## config.mk

```make
export PLATFORM = asap7
export DESIGN_NAME = stack_controller
export DESIGN_NICKNAME = d
export VERILOG_FILES = /design/src/rtl/stack_controller.sv
export SDC_FILE = /design/constraint.sdc
export NUM_CORES = 1
export LEC_CHECK = 0
export ABC_CLOCK_PERIOD_IN_PS = 200
export BUFFER_PORTS_ARGS = -buffer_cell BUFx2_ASAP7_75t_R
export CAP_MARGIN = 20
export CORE_UTILIZATION = 30
export CORNER = BC
export CTS_CLUSTER_DIAMETER = 15
export CTS_CLUSTER_SIZE = 10
export DETAILED_ROUTE_END_ITERATION = 6
export PLACE_DENSITY = 0.54
export SYNTH_ARGS = -nofsm -noshare
export SYNTH_HDL_FRONTEND = slang
export SYNTH_SLANG_ARGS = --single-unit
```

## constraint.sdc

```tcl
# times in ps, capacitances in fF
create_clock -name clock -period 200 [get_ports clock]
set_input_delay 10 -clock clock [delete_from_list [all_inputs] [get_ports clock]]
set_output_delay 10 -clock clock [all_outputs]
set_load 3 [all_outputs]
```

## src/rtl/stack_controller.sv

```systemverilog
// stack_controller: TOS register plus spill-pointer manager driving the stack RAM
module stack_controller #(
    parameter int DEPTH = 4,
    parameter int WIDTH = 16
) (
    input  logic             clock,
    input  logic             active_low_reset,
    input  logic [1:0]       op,
    input  logic [WIDTH-1:0] data_in,
    output logic [WIDTH-1:0] top,
    output logic [WIDTH-1:0] next,
    output logic [DEPTH:0]   count,
    output logic             empty,
    output logic             full,
    output logic             error,
    output logic [DEPTH-1:0] ram_read_address,
    input  logic [WIDTH-1:0] ram_read_data,
    output logic             ram_write_enable,
    output logic [DEPTH-1:0] ram_write_address,
    output logic [WIDTH-1:0] ram_write_data
);
    typedef enum logic [1:0] {OP_NOP, OP_PUSH, OP_POP, OP_REPLACE} op_t;

    // Capacity is the RAM slots plus the TOS register: 2**DEPTH + 1
    localparam logic [DEPTH:0] CAP = {1'b1, {(DEPTH-1){1'b0}}, 1'b1};
    localparam logic [DEPTH:0] ONE = {{DEPTH{1'b0}}, 1'b1};
    localparam logic [DEPTH:0] TWO = {{(DEPTH-1){1'b0}}, 2'b10};

    op_t              cmd;
    logic [DEPTH-1:0] sp;

    assign cmd = op_t'(op);

    // Decoded status and RAM-side wiring; a PUSH spills old TOS into the slot above sp
    always_comb begin
        empty             = (count == '0);
        full              = (count == CAP);
        next              = (count >= TWO) ? ram_read_data : '0;
        ram_read_address  = sp;
        ram_write_address = sp + 1'b1;
        ram_write_data    = top;
        ram_write_enable  = active_low_reset && cmd == OP_PUSH && !empty && !full;
    end

    // Stack state update; overflow and underflow only set the sticky error flag
    always_ff @(posedge clock or negedge active_low_reset) begin
        if (!active_low_reset) begin
            top   <= '0;
            sp    <= '1;
            count <= '0;
            error <= 1'b0;
        end else begin
            case (cmd)
                OP_NOP: ;
                OP_PUSH: begin
                    if (empty) begin
                        top   <= data_in;
                        count <= ONE;
                    end else if (full) begin
                        error <= 1'b1;
                    end else begin
                        sp    <= sp + 1'b1;
                        top   <= data_in;
                        count <= count + 1'b1;
                    end
                end
                OP_POP: begin
                    if (empty) begin
                        error <= 1'b1;
                    end else if (count == ONE) begin
                        top   <= '0;
                        count <= '0;
                    end else begin
                        top   <= ram_read_data;
                        sp    <= sp - 1'b1;
                        count <= count - 1'b1;
                    end
                end
                OP_REPLACE: begin
                    top <= data_in;
                    if (empty) count <= ONE;
                end
            endcase
        end
    end
endmodule

```

* Word-level counts from Yosys, hierarchy flattened
Cells that the tools add are included. W data, S select, Z words.
Word-level totals: register bits after elaboration 26, input bits 36, output and inout bits 65, logic and storage cells 55
Operators by class: add/sub/neg operators 4, magnitude comparators 1, equal/unequal tests 13, mux-type cells 21, reductions and logical operators 12
Operators with widths (count):
- $mux W16 | 5
- $pmux W16 S3 | 1
- $mux W5 | 5
- $mux W4 | 4
- $pmux W5 S3 | 1
- $ne A2 B2 Y1 const B | 7
- $pmux W4 S2 | 1
- $reduce_and A4 Y1 | 2
- $add A5 B1 Y5 const B | 1
- $eq A5 B1 Y1 const B | 1
- $eq A5 B5 Y1 const B | 1
- $ge A5 B2 Y1 const B | 1
- $logic_not A5 Y1 | 1
- $reduce_and A5 Y1 | 1
- $sub A5 B1 Y5 const B | 1
- $add A4 B1 Y4 const B | 1
- $eq A2 B2 Y1 const B | 2
- $sub A4 B1 Y4 const B | 1
- $logic_and A1 B1 Y1 | 3
- $mux W1 | 3
- $ne A3 B3 Y1 const B | 1
- $reduce_and A3 Y1 | 1
- $reduce_bool A3 Y1 | 1
- $eq A2 B1 Y1 const B | 1
- 3 further kinds | 4

* Depth between registers and ports, before layout
Gate-level depths: netlist (run 1).
depth in word-level cells 4, depth in mapped cells 7, depth with buffers taken out 5

* Worst setup path before layout (run 1)
No wires, ideal clock.
kind register to register, start point reg count[2], end point reg top[10] (netlist: ram_write_data[10]), library setup time 14.7 ps, arrival 180.6 ps, data required time 185.3 ps, setup slack 4.7 ps, stages on the path, launching flop included 8, path buffers 2, clock period less this slack 195.3 ps, path through DFFASRHQNx1 -> BUFx6f -> AND4x2 -> NAND2x2 -> AOI22x1 -> BUFx6f -> AO221x1 -> OA21x2
Between the ends: word-level cells in the longest chain between the ends 4, elaborated cells on any way between the ends 10, classes of those cells eq/ne: 4; mux: 4; reduce/logical: 2
Ends and longest elaborated chain:
- start, declared | line 12 | output logic [DEPTH:0] count,
- start signal, assigned | line 64 | count <= count + 1'b1;
- start signal, assigned | line 76 | count <= count - 1'b1;
- $eq A5 B1 Y1 | line 70 | end else if (count == ONE) begin
- $mux W16 | line 70
- $mux W16 | line 68 | if (empty) begin
- $pmux W16 S3 | line 53 | case (cmd)
- end signal, assigned | line 57 | top <= data_in;
- end signal, assigned | line 63 | top <= data_in;
- end signal, assigned | line 74 | top <= ram_read_data;
- end, declared | line 10 | output logic [WIDTH-1:0] top,
Several ways; a longest one is shown, not always the timed one. The select of a mux whose other input is x is not followed. A chain may end at the register's enable or synchronous reset.

* Worst setup path in the final report (run 1)
start point reg count[2], end point reg top[1] (netlist: ram_write_data[1])
The elaborated chain is that of the path after synthesis.

==> impl_results.md, run 1 <==
- Status: completed
- Final Critical Period: 196 ps
- First-pass GRT wire length: 1.22 mm
- Max Cap Viol: 0
- CTS Buffer Depth: 2
- RSZ-0062 raised after global routing: yes
- M2 usage: 17.0%
- DRT M2 WL: ~310 microns
- Placement Setup Slack: 16.2 ps
- Yosys Warn Count: 1
- Synthesized flop and latch total: 26
- Setup Viol. Count Final: 0
- Routed WL: 792 microns
- Grt total ovfl: 0
- I/O pins: 101
- Clock skew: 3.66 ps
- Clk slew on worst S/H paths: 33 ps
- Critical path launch point type: flop
- Core area: 86.8 sq um
- Residual DRC: 0
- Post-synthesis sequential area ratio: a little over a third
- Final setup TNS: 0 ps
- Synthesized area: about 27 sq um
- Layout Nets: ~400
- VDD IR-drop max: 6.07 mV
- Synth top area cells: DFFASRHQNx1 (36%), AO221x1 (9.1%), OA21x2 (7.9%)
- H-tree levels: 1
- HPWL reported at the end of detailed placement: 583 microns
- Final antenna diode count: 0
- Worst Setup SP: count[2]
- Slowest stage cell, crit path: DFFASRHQNx1
- M4 wire len: between 80 and 90 microns
- Worst Path Arrival: 221 ps
- GRT Total Usage: 7.01%
- IO buf count: 100
- Share of the synthesized area in the top cell type: 36.3%
- Busiest grt layer: M2
- Slew Viols, Final: 0
- Cells after synthesis: 204
- Via-to-Cell Ratio: 6.18
- Area leader, netlist: DFFASRHQNx1
- Vias: 2659
- Hold path startpoint: ram_read_data[3]
- Placed cells: between 300 and 400
- Worst hold slack: 7.98 ps
- CTS Buf Count: 3
- Slew HR: around four fifths
- Pin count of the biggest net entering global routing: 27
- Slowest stage delay, CP: 48 ps
- Die X: approximately 12 microns
- Worst path setup slack after routing: 3.86 ps
- Clock latency at the later pin of the worst-skew pair: 38 ps
- Reg2reg start: count[2]
- Standard-cell rows: 34
- DIE AREA: 132 sq um
- CP Capture Type: flop
- Final Cycle Share: 98.1%
- Antenna-violating nets left: 0
- CTS tree: built
- Die Height: 11.5 microns
- Share of layout cells above drive strength 1: 62.7%
- Routed length on M3: 354 microns
- Critical setup path kind: reg2reg
- Actual slew at the worst max-slew pin: between 60 and 70 ps
- GR Util M3: 13.0%
- Vias in the first global route: 2444
- Worst path required time: about 230 ps
- Layout Cells excl Fill: 430
- WL per Instance: between 1.5 and 2 microns
- Leakage: 22.1 nW
- Syn_area_per_cell: roughly 0.13 sq um
- Clk root buf: BUFx2
- Critical-path cell list: BUFx3 > AND4x2 > NAND2x2 > AOI22x1 > BUFx3 > AO221x1 > OA21x2
- Clock sinks: 26
- P per Cell Area: 32300 mW/mm^2
- Crit path top cell by count: BUFx3
- M4 usage: 1.97%
- Max frequency: 5100 MHz
- Synthesis-to-finish area growth: 51.7%
- DR pass1 iterations: 5
- Initial Util: a little under a third
- CP max FO: 8
- Number of DRC markers in iteration 0: 119
- Final hold vios: 0
- Distinct cells, synth: 40
- RePlAce Congestion: 0.516
- Type of the most critical hold path: in2reg
[cells in the final DEF (no fill, tap or decap), types with 4 or more instances in the layout]
cell / instances
AND2x2: 22
AO21x1: 8
AO221x1: 17
BUFx2: 120
BUFx3: 29
BUFx6f: 12
DFFASRHQNx1: 26
INVx1: 27
NOR2x1: 5
OA21x2: 21
TIEHIx1: 26
XNOR2x2: 4
[Yosys cell counts]
master / n
BUFx3: 4
BUFx6f: 4
AO22x2: 2
BUFx2: 20
AO22x1: 1
XNOR2x2: 4
NAND2x2: 2
XNOR2x1: 2
BUFx4: 1
AOI21x1: 3
AND3x2: 1
NOR2x1: 5
OAI21x1: 1
OA21x2: 21
OR3x1: 3
TIEHIx1: 1
XOR2x2: 1
AND3x1: 1
OA211x2: 3
OR4x1: 1
AO21x1: 8
NAND2x1: 3
AO221x1: 17
AO32x1: 2
AO221x2: 1
OR3x2: 1
OR4x2: 2
NAND3x1: 2
OR5x1: 1
AND4x2: 1
AOI22x1: 1
AND4x1: 2
AND2x2: 22
OAI22x1: 1
OR2x2: 1
AND5x1: 2
DFFASRHQNx1: 26
INVx1: 28
AOI211x1: 1
INVx2: 1
[layout make-up]
cell class | instances | area (sq um)
Tap cell | 68 | 1.98
Tie cell | 26 | 1.14
Sequential cell | 26 | 9.86
Inverter | 29 | 1.30
Timing Repair Buffer | 158 | 12.8
Clock buffer | 4 | 0.394
Multi-Input combinational cell | 119 | 13.7
Fill cell | 473 | 45.6
[layer usage]
metal	vias up	share of wire, %
M1	978	-
M2	1421	40
M3	207	45
M4	51	10
M5	2	5.2
M6	0	0
M7	-	0
[power by group]
group	internal [mW]	leakage [nW]	switching (mW)
Combinational	0.466	18.7	0.452
Sequential	0.264	3.09	0.0467
Clock	0.0432	0.283	0.0601
Total	0.773	22.1	0.558
[path summary, 6_finish.rpt]
path / endpoint / slack [ps] / cells after the start
worst max register to register: ram_write_data[1] / 4 / 7
worst min register to register: ram_read_address[3] / 40 / 1
min in group asynchronous: ram_write_data[11] / 13 / 4
max in group asynchronous: ram_read_address[2] / 153 / 4
worst max-delay path: ram_write_data[1] / 4 / 7
worst min-delay path: ram_write_data[3] / 8 / 4
[what timing repair did]
action,in CTS,in global routing
gates cloned,2,0
pin swaps,4,2
setup endpoints to repair,1,25
hold buffers,34,0
endpoints found under the hold margin,42,0
setup buffers,9,1
resized for setup,9,25
[per-stage QoR]
step,utilization [%],power (mW),cell area [sq um]
detailed placement,41.9,1.12,36.3
global route,47.5,1.38,41.2
CTS,46.8,1.31,40.6
finish,47.5,1.33,41.2
global placement,41.9,1.12,36.3
floorplan,-,0.926,28.2
[logic make-up (layout without fill, tap and decap cells)]
| group | count (synthesis) | count (layout) | share of synthesized area [%] |
|---|---|---|---|
| compound gates | 62 | 62 | 27.4 |
| other cells | 1 | 26 | 0.161 |
| simple gates | 50 | 50 | 18.0 |
| buf+inv | 58 | 191 | 13.9 |
| xor+xnor | 7 | 7 | 4.25 |
| flops | 26 | 26 | 36.3 |
[sequential cells by signal, indices dropped and copies added (netlist names)]
| register | flops |
|---|---|
| ram_read_address | 4 |
| count | 5 |
| error | 1 |
| ram_write_data | 16 |
[worst max-delay path, delay by kind of cell, from the launching register on]
kind                   cells  cell delay, ps
DFF                        1              48
and+or+nand+nor            2              45
buffers and inverters      2              38
AOI/OAI and AO/OA          3              50
(Power assumes the default switching activity.)
==> inputs of run 2 (changes only) <==
REMOVE_ABC_BUFFERS = 1   (was default)
==> run 2 against run 1 <==
  * The run now ends with negative setup slack unresolved
  * Clock power about the same
  * Utilization rose by 2.1 points
  * Worst hold slack got worse by 1.3 ps
  * Register-to-register slack hardly changed
  * First-iteration DRC count decreased by 45%
==> impl_results.md, run 2 (same netlist as run 1, synthesis figures left out) <==
- Status: finished with violations
- Failing checks: negative setup slack
- Antenna-violating nets left: 0 (unchanged)
- Synthesis-to-finish area growth: 58.3%
- Crit path top cell by count: BUFx6f
- Total power: 1.40 mW (+5.4%)
- Slowest stage cell, crit path: DFFASRHQNx1
- CTS tree: built
- P per Cell Area: 32700 mW/mm^2 (+1.0%)
- CTS Buf Count: 3 (unchanged)
- Residual DRC: 0 (unchanged)
- DIE AREA: 132 sq um (unchanged)
- Clock skew: 3.40 ps (-0.254 ps)
- Max frequency: 4990 MHz (-2.2%)
- Final Cycle Share: 100% (+2.2 points)
- VDD IR-drop max: 6.18 mV (+1.7%)
- GRT Total Usage: 7.15% (+0.14 points)
- Post-route design area: 43.0 sq um (+4.3%)
- Final antenna diode count: 0 (unchanged)
- Vias: 2657 (-0.075%)
- DR pass1 iterations: 4 (-1)
- Clock latency at the later pin of the worst-skew pair: 38 ps (about the same)
- Worst path setup slack after routing: -0.527 ps (-4.39 ps)
- Largest register FFs: 16 (unchanged)
- H-tree levels: 1 (unchanged)
- Layout Nets: 403 (+1.0%)
- Final hold vios: 0 (unchanged)
- Actual slew at the worst max-slew pin: 62.0 ps (-0.652 ps)
- Critical-path cell list: BUFx3 > AND3x4 > NAND2x2 > BUFx6f > AND2x4 > BUFx6f
- Share of layout cells above drive strength 1: 62.6% (-0.14 points)
- Pin count of the biggest net entering global routing: 27 (unchanged)
- Worst path required time: 190 ps (-35 ps)
- Slowest stage delay, CP: 49 ps (about the same)
- Setup Viol. Count Final: 4 (+4)
- Placed cells: 380 (-0.52%)
- M4 wire len: 89 microns (+9.9%)
- Slew Viols, Final: 0 (unchanged)
- Via-to-Cell Ratio: 6.12 (-1.0%)
- Commonest non-fill, non-tap cells in the layout: BUFx2 (120), INVx1 (28), DFFASRHQNx1 (26), TIEHIx1 (26), BUFx6f (23)
- Clk slew on worst S/H paths: 34 ps (about the same)
- Max Cap Viol: 0 (unchanged)
- Routed WL: 829 microns (+4.7%)
- Critical setup path kind: reg2out
- I/O pins: 101 (unchanged)
- Type of the most critical hold path: in2reg
- CP max FO: 5 (-3)
- Number of DRC markers in iteration 0: 65 (-45%)
- WL per Instance: 1.91 microns (+3.7%)
- CTS Buffer Depth: 2 (unchanged)
- RSZ-0062 raised after global routing: yes
- Vias in the first global route: 2370 (-3.0%)
- Grt total ovfl: 0 (unchanged)
- Clock sinks: 26 (unchanged)
- Layout Cells excl Fill: 434 (+0.93%)
- Placed Instance Area: 36.2 sq um (-0.48%)
- Critical path launch point type: flop
- Leakage: 24.8 nW (+12%)
- Core area: 86.8 sq um (unchanged)
- Commonest non-fill, non-tap cell in the layout: BUFx2
- HPWL reported at the end of detailed placement: 575 microns (-1.4%)
- Routed length on M3: 358 microns (+1.1%)
- Clk root buf: BUFx2
- DRT M2 WL: 352 microns (+12%)
- Die X: 11.5 microns (unchanged)
- Slew HR: 80.6% (+0.20 points)
- IO buf count: 100 (unchanged)
- FILL cells: 454 (-4.0%)
- Final Critical Period: 201 ps (+4.39 ps)
- Initial Util: 31.3% (unchanged)
- Worst hold slack: 6.67 ps (-1.31 ps)
- RePlAce Congestion: 0.525 (+1.7%)
- Standard-cell rows: 34 (unchanged)
- CP Capture Type: output port
- First-pass GRT wire length: 1.24 mm (+1.8%)
- Die Height: 11.5 microns (unchanged)
- Worst Path Arrival: 191 ps (-31 ps)
- Final setup TNS: -1.03 ps (-1.03 ps)
run 2: cell types whose count changed in the layout (fill, tap and decap cells not counted), sizes merged:
cell,change
BUF,+4
run 2: layout make-up:
class | instances | area (sq um) | share of cell area, %
Clock buffer | 4 | 0.394 | 0.916
Inverter | 29 | 1.28 | 2.99
Multi-Input combinational cell | 119 | 14.5 | 33.7
Sequential cell | 26 | 9.86 | 22.9
Tap cell | 68 | 1.98 | 4.62
Tie cell | 26 | 1.14 | 2.65
Timing Repair Buffer | 162 | 13.8 | 32.1
run 2: repair_timing:
item | 4_1_cts | 5_1_grt
cloned | 1 | 3
setup buffers | 8 | 4
pin swaps | 4 | 22
hold buffers | 34 | 0
gates resized for setup | 40 | 22
endpoints found under the setup margin | 26 | 36
endpoints found under the hold margin | 42 | 0
run 2: worst paths after layout:
kind | start | end | slack (ps) | cells past startpoint
setup / recovery | count[2] | next[13] | -0.5 | 6
min in group asynchronous | active_low_reset | ram_write_data[0] | 11 | 4
hold reg to reg | ram_read_address[3] | ram_read_address[3] | 40 | 1
setup reg to reg | count[2] | ram_write_data[7] | 3 | 6
hold / removal | ram_read_data[1] | ram_write_data[1] | 7 | 4
max in group asynchronous | active_low_reset | ram_read_address[2] | 153 | 4
run 2: where the power goes:
| group | total (mW) | internal [mW] | leakage (nW) | switching [mW] |
|---|---|---|---|---|
| clock network | 0.106 | 0.0433 | 0.283 | 0.0625 |
| registers | 0.311 | 0.264 | 3.09 | 0.0470 |
| logic | 0.987 | 0.519 | 21.4 | 0.467 |
run 2: worst max-delay path, delay by kind of cell, from the launching register on:
family | cells | cell delay (ps)
and+or+nand+nor | 3 | 52
buffers and inverters | 3 | 49
DFF | 1 | 49
run 2: metrics by stage:
stage                     util, %  setup slack (ps)
after CTS                    47.5             -4.16
final                        49.5            -0.527
after detailed placement     41.7              5.71
after global routing         49.5             -7.76
after global placement       41.7              4.62
after floorplan                 -             -5.51
run 2: per-layer routing:
metal	up-vias	track usage [%]	share of wire (%)
M1	987	-	-
M4	35	1.97	11
M7	-	0	0
M6	0	0	0
M2	1429	19.1	42
M3	206	12.2	43
M5	0	2.01	3.5
==> inputs of run 3 (changes only) <==
CTS_BUF_LIST = BUFx4_ASAP7_75t_R   (was default)
SKIP_CTS_REPAIR_TIMING = 1   (was default)
==> run 3 against run 2 <==
  * Critical path depth did not move
  * Non-clock buffer count shrank 3
  * Sequential share of layout area up 1.5 points
  * Register-to-register slack got worse by 11 ps
  * First-iteration DRC count grew 17%
  * The run ends with negative hold slack, negative setup slack unresolved
  * Sequential power is 4% higher
  * Clock skew down 0.62 ps
  * Total power decreased by 7.5%
  * Largest cell class unchanged
  * Design area shrank 6.0%
==> impl_results.md, run 3 (same netlist as run 1, synthesis figures left out) <==
- Status: finished with violations
- Failing checks: negative hold slack, negative setup slack
- Die X: 11.5 microns (unchanged)
- Final Cycle Share: 106% (+5.6 points)
- Clock skew: 2.78 ps (-0.621 ps)
- Die Height: 11.5 microns (unchanged)
- Slew HR: 80.6% (about the same)
- RePlAce Congestion: 0.525 (unchanged)
- IO buf count: 100 (unchanged)
- WL per Instance: 1.86 microns (-2.8%)
- CTS tree: built
- Max Cap Viol: 0 (unchanged)
- DR pass1 iterations: 4 (unchanged)
- Critical path launch point type: flop
- Final setup TNS: -197 ps (-196 ps)
- Flop-to-flop setup slack: -8 ps (-11 ps)
- Critical R2R Capture: ram_read_address[3]
- Clk slew on worst S/H paths: 22 ps (-11 ps)
- I/O pins: 101 (unchanged)
- Antenna-violating nets left: 0 (unchanged)
- Clock latency at the later pin of the worst-skew pair: 41 ps (+3 ps)
- Share of layout cells above drive strength 1: 62.3% (-0.31 points)
- Critical-path cell list: BUFx3 > AND3x2 > NAND2x2 > BUFx6f > AND2x2 > BUFx2
- HPWL reported at the end of detailed placement: 575 microns (unchanged)
- Worst path setup slack after routing: -11.8 ps (-11.2 ps)
- Worst hold slack: -0.841 ps (-7.51 ps)
- Reg2reg start: count[3]
- Multi-input gate area: 13.5 sq um (-7.1%)
- H-tree levels: 1 (unchanged)
- Slowest stage cell, crit path: DFFASRHQNx1
- Critical Path Stages: 6 (unchanged)
- Worst path required time: 190 ps (about the same)
- Vias: 2582 (-2.8%)
- Pin count of the biggest net entering global routing: 27 (unchanged)
- Worst Setup EP: next[13]
- Final Critical Period: 212 ps (+11.2 ps)
- Type of the most critical hold path: in2async
- FILL cells: 469 (+3.3%)
- Clk root buf: BUFx4
- Slowest stage delay, CP: 55 ps (+6 ps)
- CP max FO: 8 (+3)
- Layout Cells excl Fill: 431 (-0.69%)
- Setup Viol. Count Final: 28 (+24)
- Worst Path Arrival: 202 ps (+11 ps)
- VDD IR-drop max: 5.91 mV (-4.2%)
- CP Capture Type: output port
- Initial Util: 31.3% (unchanged)
- Number of DRC markers in iteration 0: 76 (+17%)
- Commonest non-fill, non-tap cell in the layout: BUFx2
- Final hold vios: 11 (+11)
- Standard-cell rows: 34 (unchanged)
- GRT Total Usage: 6.49% (-0.66 points)
- Placement Setup Slack: 5.71 ps (unchanged)
- CTS Buf Count: 3 (unchanged)
- Worst Setup SP: count[2]
- Kind of cell adding the most delay to the critical path: flip-flops
- Routed WL: 800 microns (-3.5%)
- Residual DRC: 0 (unchanged)
- Critical path buffers and inverters: 3 (unchanged)
- Final antenna diode count: 0 (unchanged)
- First-pass GRT wire length: 1.12 mm (-9.9%)
- Vias in the first global route: 2119 (-11%)
- Actual slew at the worst max-slew pin: 62.1 ps (+0.188 ps)
- Critical setup path kind: reg2out
- Sequential cell area: 9.86 sq um (unchanged)
- Grt total ovfl: 0 (unchanged)
- CTS Buffer Depth: 2 (unchanged)
- Leakage: 21.4 nW (-13%)
- Layout Nets: 400 (-0.74%)
- DIE AREA: 132 sq um (unchanged)
- Max frequency: 4720 MHz (-5.3%)
- Via-to-Cell Ratio: 5.99 (-2.1%)
- Slew Viols, Final: 0 (unchanged)
- Commonest non-fill, non-tap cells in the layout: BUFx2 (132), INVx1 (28), DFFASRHQNx1 (26), TIEHIx1 (26)
- Clock sinks: 26 (unchanged)
- P per Cell Area: 32200 mW/mm^2 (-1.6%)
- RSZ-0062 raised after global routing: yes
- Worst R2R Path Depth: 8 (+2)
- Largest register FFs: 16 (unchanged)
- Placed cells: 380 (unchanged)
- Core area: 86.8 sq um (unchanged)
- Synthesis-to-finish area growth: 48.7%
[run 3: changes by cell type in the layout (fill, tap and decap cells not counted), sizes merged]
cell / before / now
BUF: 166 / 162
INV: 29 / 30
[run 3: worst min path at each step]
stage | from | cells after the start | end
after detailed placement | active_low_reset | 2 | count[2]
after global placement | active_low_reset | 2 | count[2]
after floorplan | active_low_reset | 0 | ram_read_address[0]
after CTS | active_low_reset | 2 | count[2]
after global routing | active_low_reset | 3 | ram_write_data[5]
final | active_low_reset | 3 | ram_write_data[4]
[run 3: through the flow]
stage	power [mW]	hold WS [ps]	instance area (sq um)	util, %
after floorplan	0.858	-15.8	25.7	-
after global placement	1.12	33.3	36.2	41.7
after detailed placement	1.12	32.9	36.2	41.7
after CTS	1.22	-12.3	36.5	42.1
after global routing	1.34	0.728	40.4	46.5
final	1.30	-0.841	40.4	46.5
[run 3: area by class of cell]
cell class	instances	area share (%)
multi-input cells	119	33.3
repair buffers	159	30.4
flip-flops and latches	26	24.4
well taps	68	4.91
inverters	29	3.18
tie cells	26	2.82
clock buffers	3	0.759
clock inverters	1	0.145
[run 3: power by group]
| part | leakage (nW) | total [mW] | internal, mW | switching, mW |
|---|---|---|---|---|
| sequential | 3.09 | 0.322 | 0.264 | 0.0578 |
| combinational | 18.1 | 0.875 | 0.442 | 0.433 |
| clock | 0.261 | 0.101 | 0.0381 | 0.0629 |
| total | 21.4 | 1.30 | 0.744 | 0.553 |
[run 3: per-layer routing]
layer / global-route usage (%) / vias up / wire length, microns
M1: - / 981 / -
M2: 17.9 / 1370 / 352
M3: 10.0 / 192 / 329
M4: 2.21 / 39 / 88
M5: 2.16 / 0 / 29
M6: 0 / 0 / 0
M7: 0 / - / 0
[run 3: worst reg2reg max path: cells and delay by family (launching register included)]
| family | cells | stage delay [ps] |
|---|---|---|
| buf+inv | 3 | 53 |
| flops | 1 | 55 |
| compound gates | 1 | 21 |
| xor+xnor | 1 | 16 |
| simple gates | 3 | 50 |
